===== config.mk =====
export PLATFORM = asap7
export DESIGN_NAME = serial_bit_rev_deser
export DESIGN_NICKNAME = d
export VERILOG_FILES = /design/src/rtl/serial_bit_rev_deser_pkg.sv /design/src/rtl/serial_bit_rev_deser_bit_rev.sv /design/src/rtl/serial_bit_rev_deser.sv
export SDC_FILE = /design/constraint.sdc
export NUM_CORES = 1
export LEC_CHECK = 0
export BUFFER_PORTS_ARGS = -buffer_cell BUFx2_ASAP7_75t_R
export CORE_MARGIN = 0.75
export CORE_UTILIZATION = 57
export CORNER = WC
export CTS_CLUSTER_DIAMETER = 15
export DETAILED_ROUTE_END_ITERATION = 12
export PLACE_DENSITY = 0.79
export SYNTH_ARGS = -nofsm -noshare
export SYNTH_HDL_FRONTEND = slang
export SYNTH_HIERARCHICAL = 1
export SYNTH_MINIMUM_KEEP_SIZE = 0
export SYNTH_SLANG_ARGS = --single-unit

===== constraint.sdc =====
# times in ps, capacitances in fF
create_clock -name clk -period 470 [get_ports clk]
set_input_delay 0 -clock clk [delete_from_list [all_inputs] [get_ports clk]]
set_output_delay 0 -clock clk [all_outputs]
set_load 5 [all_outputs]

===== src/rtl/serial_bit_rev_deser_pkg.sv =====
// Shared types for the serial bit-order deserializer.
// The receiver FSM either collects bits or holds one finished word.
package serial_deser_pkg;

  typedef enum logic {
    RECV = 1'b0,
    HOLD = 1'b1
  } deser_state_t;

endpackage


===== src/rtl/serial_bit_rev_deser_bit_rev.sv =====
// Purely combinational NBITS-wide bit reverser: data_o[i] = data_i[NBITS-1-i].
module bit_rev_nb #(
  parameter int NBITS = 8
) (
  input  logic [NBITS-1:0] data_i,
  output logic [NBITS-1:0] data_o
);

  for (genvar gi = 0; gi < NBITS; gi++) begin : g_rev
    assign data_o[gi] = data_i[NBITS-1-gi];
  end

endmodule


===== src/rtl/serial_bit_rev_deser.sv =====
// Serial-to-parallel receiver: one bit per handshake, NBITS-bit words out
// through a single holding register, in LSB-first or MSB-first wire order.
module serial_bit_rev_deser
  import serial_deser_pkg::*;
#(
  parameter int NBITS = 8
) (
  input  logic             clk,
  input  logic             reset_n,
  input  logic             in_val,
  output logic             in_rdy,
  input  logic             in_bit,
  input  logic             msb_first,
  output logic             out_val,
  input  logic             out_rdy,
  output logic [NBITS-1:0] out_msg
);

  localparam int CW = $clog2(NBITS + 1);
  localparam logic [CW-1:0] LAST_IDX = CW'(NBITS - 1);

  deser_state_t     state_q;
  logic [CW-1:0]    count_q;
  logic [NBITS-1:0] sreg_q;
  logic             order_q;
  logic             out_val_q;
  logic [NBITS-1:0] out_msg_q;

  logic [NBITS-1:0] sreg_d;
  logic [NBITS-1:0] sreg_rev;
  logic             bit_fire;

  // New bits enter at the MSB, so after NBITS shifts the first bit sits at [0].
  assign sreg_d   = {in_bit, sreg_q[NBITS-1:1]};
  assign in_rdy   = (state_q == RECV) || (state_q == HOLD && out_rdy);
  assign bit_fire = in_val && in_rdy;
  assign out_val  = out_val_q;
  assign out_msg  = out_msg_q;

  bit_rev_nb #(
    .NBITS (NBITS)
  ) u_bit_rev (
    .data_i (sreg_d),
    .data_o (sreg_rev)
  );

  always_ff @(posedge clk or negedge reset_n) begin
    if (!reset_n) begin
      state_q   <= RECV;
      count_q   <= '0;
      sreg_q    <= '0;
      order_q   <= 1'b0;
      out_val_q <= 1'b0;
      out_msg_q <= '0;
    end else begin
      case (state_q)
        RECV: begin
          if (bit_fire) begin
            sreg_q <= sreg_d;
            if (count_q == '0) begin
              order_q <= msb_first;
            end
            if (count_q == LAST_IDX) begin
              count_q   <= '0;
              state_q   <= HOLD;
              out_val_q <= 1'b1;
              out_msg_q <= order_q ? sreg_rev : sreg_d;
            end else begin
              count_q <= count_q + 1'b1;
            end
          end
        end
        HOLD: begin
          // Draining and accepting the next word's first bit share one cycle.
          if (out_rdy) begin
            state_q   <= RECV;
            out_val_q <= 1'b0;
            if (in_val) begin
              sreg_q  <= sreg_d;
              order_q <= msb_first;
              count_q <= CW'(1);
            end else begin
              count_q <= '0;
            end
          end
        end
        default: begin
          state_q <= RECV;
          count_q <= '0;
        end
      endcase
    end
  end

endmodule


==> flow_metrics.tcl <==
set metrics [dict create \
    height_of_the_die_um 7.05 \
    worst-path-stages 5 \
    finalWirelength_um 240 \
    critical_path_start_type "flip-flop" \
    startpoint "count_q[1]" \
    hold_slack_ps 7.92 \
    cts_setup_buffers 0 \
    yosys.area.top_type "DFFASRHQNx1_ASAP7_75t_R" \
    critical_path.endpoint "out_msg[6]" \
    pwr_density_cell_nw_per_um2 10500 \
    critical_path.n_buffers_inverters 1 \
    layout.nets 175 \
    grt_start_max_net_pins 23 \
    port_buffers 15 \
    timing.critical_path.arrival_ps 455 \
    area.growth.synth_to_final_pct 16.2 \
    cts-root-to-sink-buffers 2 \
    period_share_pct 87.5 \
    grt_pass1_vias 1107 \
    cellLeakagePower_nw 170 \
    worst_r2r_startpoint "count_q[1]" \
    setup_repair_after_global_routing_missed_its_margin "no" \
    status "finished, final reports clean" \
    layout-drive-gt1-share_pct 37.1 \
    critical_r2r_capture "out_msg[6]" \
    standard_cell_with_the_maximum_stage_delay_on_the_critical_path "DFFASRHQNx1_ASAP7_75t_R" \
    die_footprint_sq_um 49.7 \
    rows 20 \
    grt_overflow 0 \
    floorplan.core_area_sq_um 29.7 \
    cp_cell_sequence "OR2x2 -> OR5x1 -> BUFx2 -> NAND2x1 -> OA21x2" \
    worstPathRequired_ps 514 \
    layout_min_cycle_time_ps 411 \
    yosysWarnings 33 \
    dp_slack_ps 66.0 \
    cts_max_level 1 \
    pin_count 16 \
    synth_top_cells_by_area "DFFASRHQNx1_ASAP7_75t_R 48%, OA21x2_ASAP7_75t_R 10%, NAND2x1_ASAP7_75t_R 9.0%" \
    ant_nets 0 \
    critical_path.max_fanout 18 \
    syn-mean-instance-area_sq_um 0.133 \
    cts_made_buffers 3 \
    postLayoutCellArea_sq_um 20.4 \
    max-cap-violations 0 \
    antenna_cells 0 \
    tritoncts_clock_tree "built" \
    track_usage_pct 6.60 \
    critPathTopFamily "simple AND/OR/NAND/NOR gates" \
    ys_types 19 \
    dpl-instance-area_sq_um 19.4 \
    worst_slew_slack_as_a_fraction_of_its_limit_pct 55.9 \
    setup_ws_ps 58.6 \
    peak_vdd_ir_v 0.00606 \
    dp_hpwl_um 178 \
    clock-sinks 22 \
    totalNegativeSetupSlack_ps 0 \
    dr_vias_cell 5.40 \
    initialDrtViolationCount 9 \
    dieWidth_um 7.05 \
    detail_route.wl_per_cell_um 1.16 \
    start_util_pct 59.0 \
    worst-slew-pin-transition_ps 141 \
    wire_length_of_the_first_global_routing_pass_um 437 \
    clock_skew_ps 6.08 \
    worst_reg_to_reg_setup_slack_ps 59 \
    ys_seq_area_share_pct 47.5 \
    syn_area_sq_um 17.6 \
    cp_endpoint_kind "flip-flop" \
    seq_cells_post_synth 22 \
    place_congestion 0.470 \
    root_buffer_cell "BUFx2_ASAP7_75t_R" \
    insertion_delay_ps 68 \
    critPathKind "flip-flop to flip-flop" \
    reg2regPathDepth 5 \
    post-layout-total-power_mw 0.214 \
    cts-resized-gates 0 \
    vias 1117 \
    setup_violations 0 \
    synth_top_cell_area_share_pct 47.5 \
    timing.hold.worst.class "primary input to asynchronous set/reset pin" \
    drt_pass1_iterations 2 \
    timing.final.hold_violations 0 \
    drv_slew 0 \
    fmaxAchievable_mhz 2430 \
    drt_drc 0 \
    ctsHoldBuffers 9 \
    max_stage_delay_ps 128 \
    synthesis.instances 132 \
    clkTransAtPathRegs_ps 54 \
]
synth_stat cells:
master and n:
XNOR2x2_ASAP7_75t_R 1, BUFx6f_ASAP7_75t_R 1, OR2x2_ASAP7_75t_R 2, OR5x1_ASAP7_75t_R 1, NAND2x1_ASAP7_75t_R 18, AO21x1_ASAP7_75t_R 11, AO32x1_ASAP7_75t_R 1, OAI21x1_ASAP7_75t_R 3
NOR2x1_ASAP7_75t_R 3, AND2x2_ASAP7_75t_R 8, BUFx12f_ASAP7_75t_R 1, OR3x1_ASAP7_75t_R 3, INVx1_ASAP7_75t_R 21, BUFx2_ASAP7_75t_R 15, OA21x2_ASAP7_75t_R 18, AND4x2_ASAP7_75t_R 1
OA211x2_ASAP7_75t_R 1, DFFASRHQNx1_ASAP7_75t_R 22, TIEHIx1_ASAP7_75t_R 1
report_power, final:
| part | leakage, nW | switching (mW) | internal [mW] | total [mW] |
|---|---|---|---|---|
| Clock | 2.83 | 0.0120 | 0.00519 | 0.0172 |
| Sequential | 56.4 | 0.0157 | 0.0702 | 0.0860 |
| Combinational | 111 | 0.0551 | 0.0557 | 0.111 |
| Total | 170 | 0.0828 | 0.131 | 0.214 |
placed cells by master (no fill, tap or decap), drive strengths merged:
cell       synthesis  final
XNOR2              1      1
BUF               17     31
AO21              11     11
TIEHI              1     22
OAI21              3      3
AND2               8      8
OA211              1      1
AND4               1      1
OR2                2      2
DFFASRHQN         22     22
AO32               1      1
OR5                1      1
NOR2               3      3
NAND2             18     18
INV               21     21
OA21              18     18
OR3                3      3
state kept, by name, indices dropped and copies added, names as in the netlist:
name and cells:
count_q 4, order_q 1, out_msg 8, out_val 1, sreg_q 7, state_q 1
metrics by stage:
| stage | util, % | std cells |
|---|---|---|
| final | 68.6 | 207 |
| after global routing | 68.6 | 207 |
| after CTS | 68.3 | 206 |
| after detailed placement | 65.4 | 194 |
| after global placement | 65.4 | 194 |
| after floorplan | - | 153 |
worst register-to-register path, delay by kind of cell, from the launching register on:
family,cells,stage delay (ps)
AND/OR/NAND/NOR,3,156
flip-flops,1,128
buffers and inverters,1,68
AO/OA/AOI/OAI,1,36
metal layers:
layer  global-route usage [%]  vias to the layer above  wire length [um]
M1                          -                      450                 -
M2                       15.9                      608                97
M3                       12.7                       47               116
M4                       1.93                       12                18
M5                       2.00                        0                 8
M6                          0                        0                 0
M7                          0                        -                 0
area by class of cell:
cell class,instances,area [sq um]
Fill cell,172,9.35
Sequential cell,22,8.34
Multi-Input combinational cell,71,6.75
Timing Repair Buffer,28,2.04
Tap cell,40,1.17
Tie cell,22,0.962
Inverter,21,0.919
Clock buffer,3,0.219
cells by family after synthesis:
family / count (synthesis) / synth area share, %
simple gates: 36 / 18.3
buf+inv: 38 / 13.8
compound gates: 34 / 19.3
xor+xnor: 1 / 0.914
flops: 22 / 47.5
other cells: 1 / 0.249
how the worst min path moves through the flow:
| stage | depth (start not counted) | start | slack [ps] | endpoint |
|---|---|---|---|---|
| floorplan | 0 | reset_n | -28 | count_q[0] |
| global placement | 1 | reset_n | 30 | sreg_q[7] |
| detailed placement | 1 | reset_n | 31 | sreg_q[7] |
| CTS | 3 | in_val | 0.9 | count_q[0] |
| global route | 4 | msb_first | 5 | order_q |
| finish | 4 | reset_n | 8 | out_msg[0] |
Note: power is estimated with default switching activity, not from simulation.
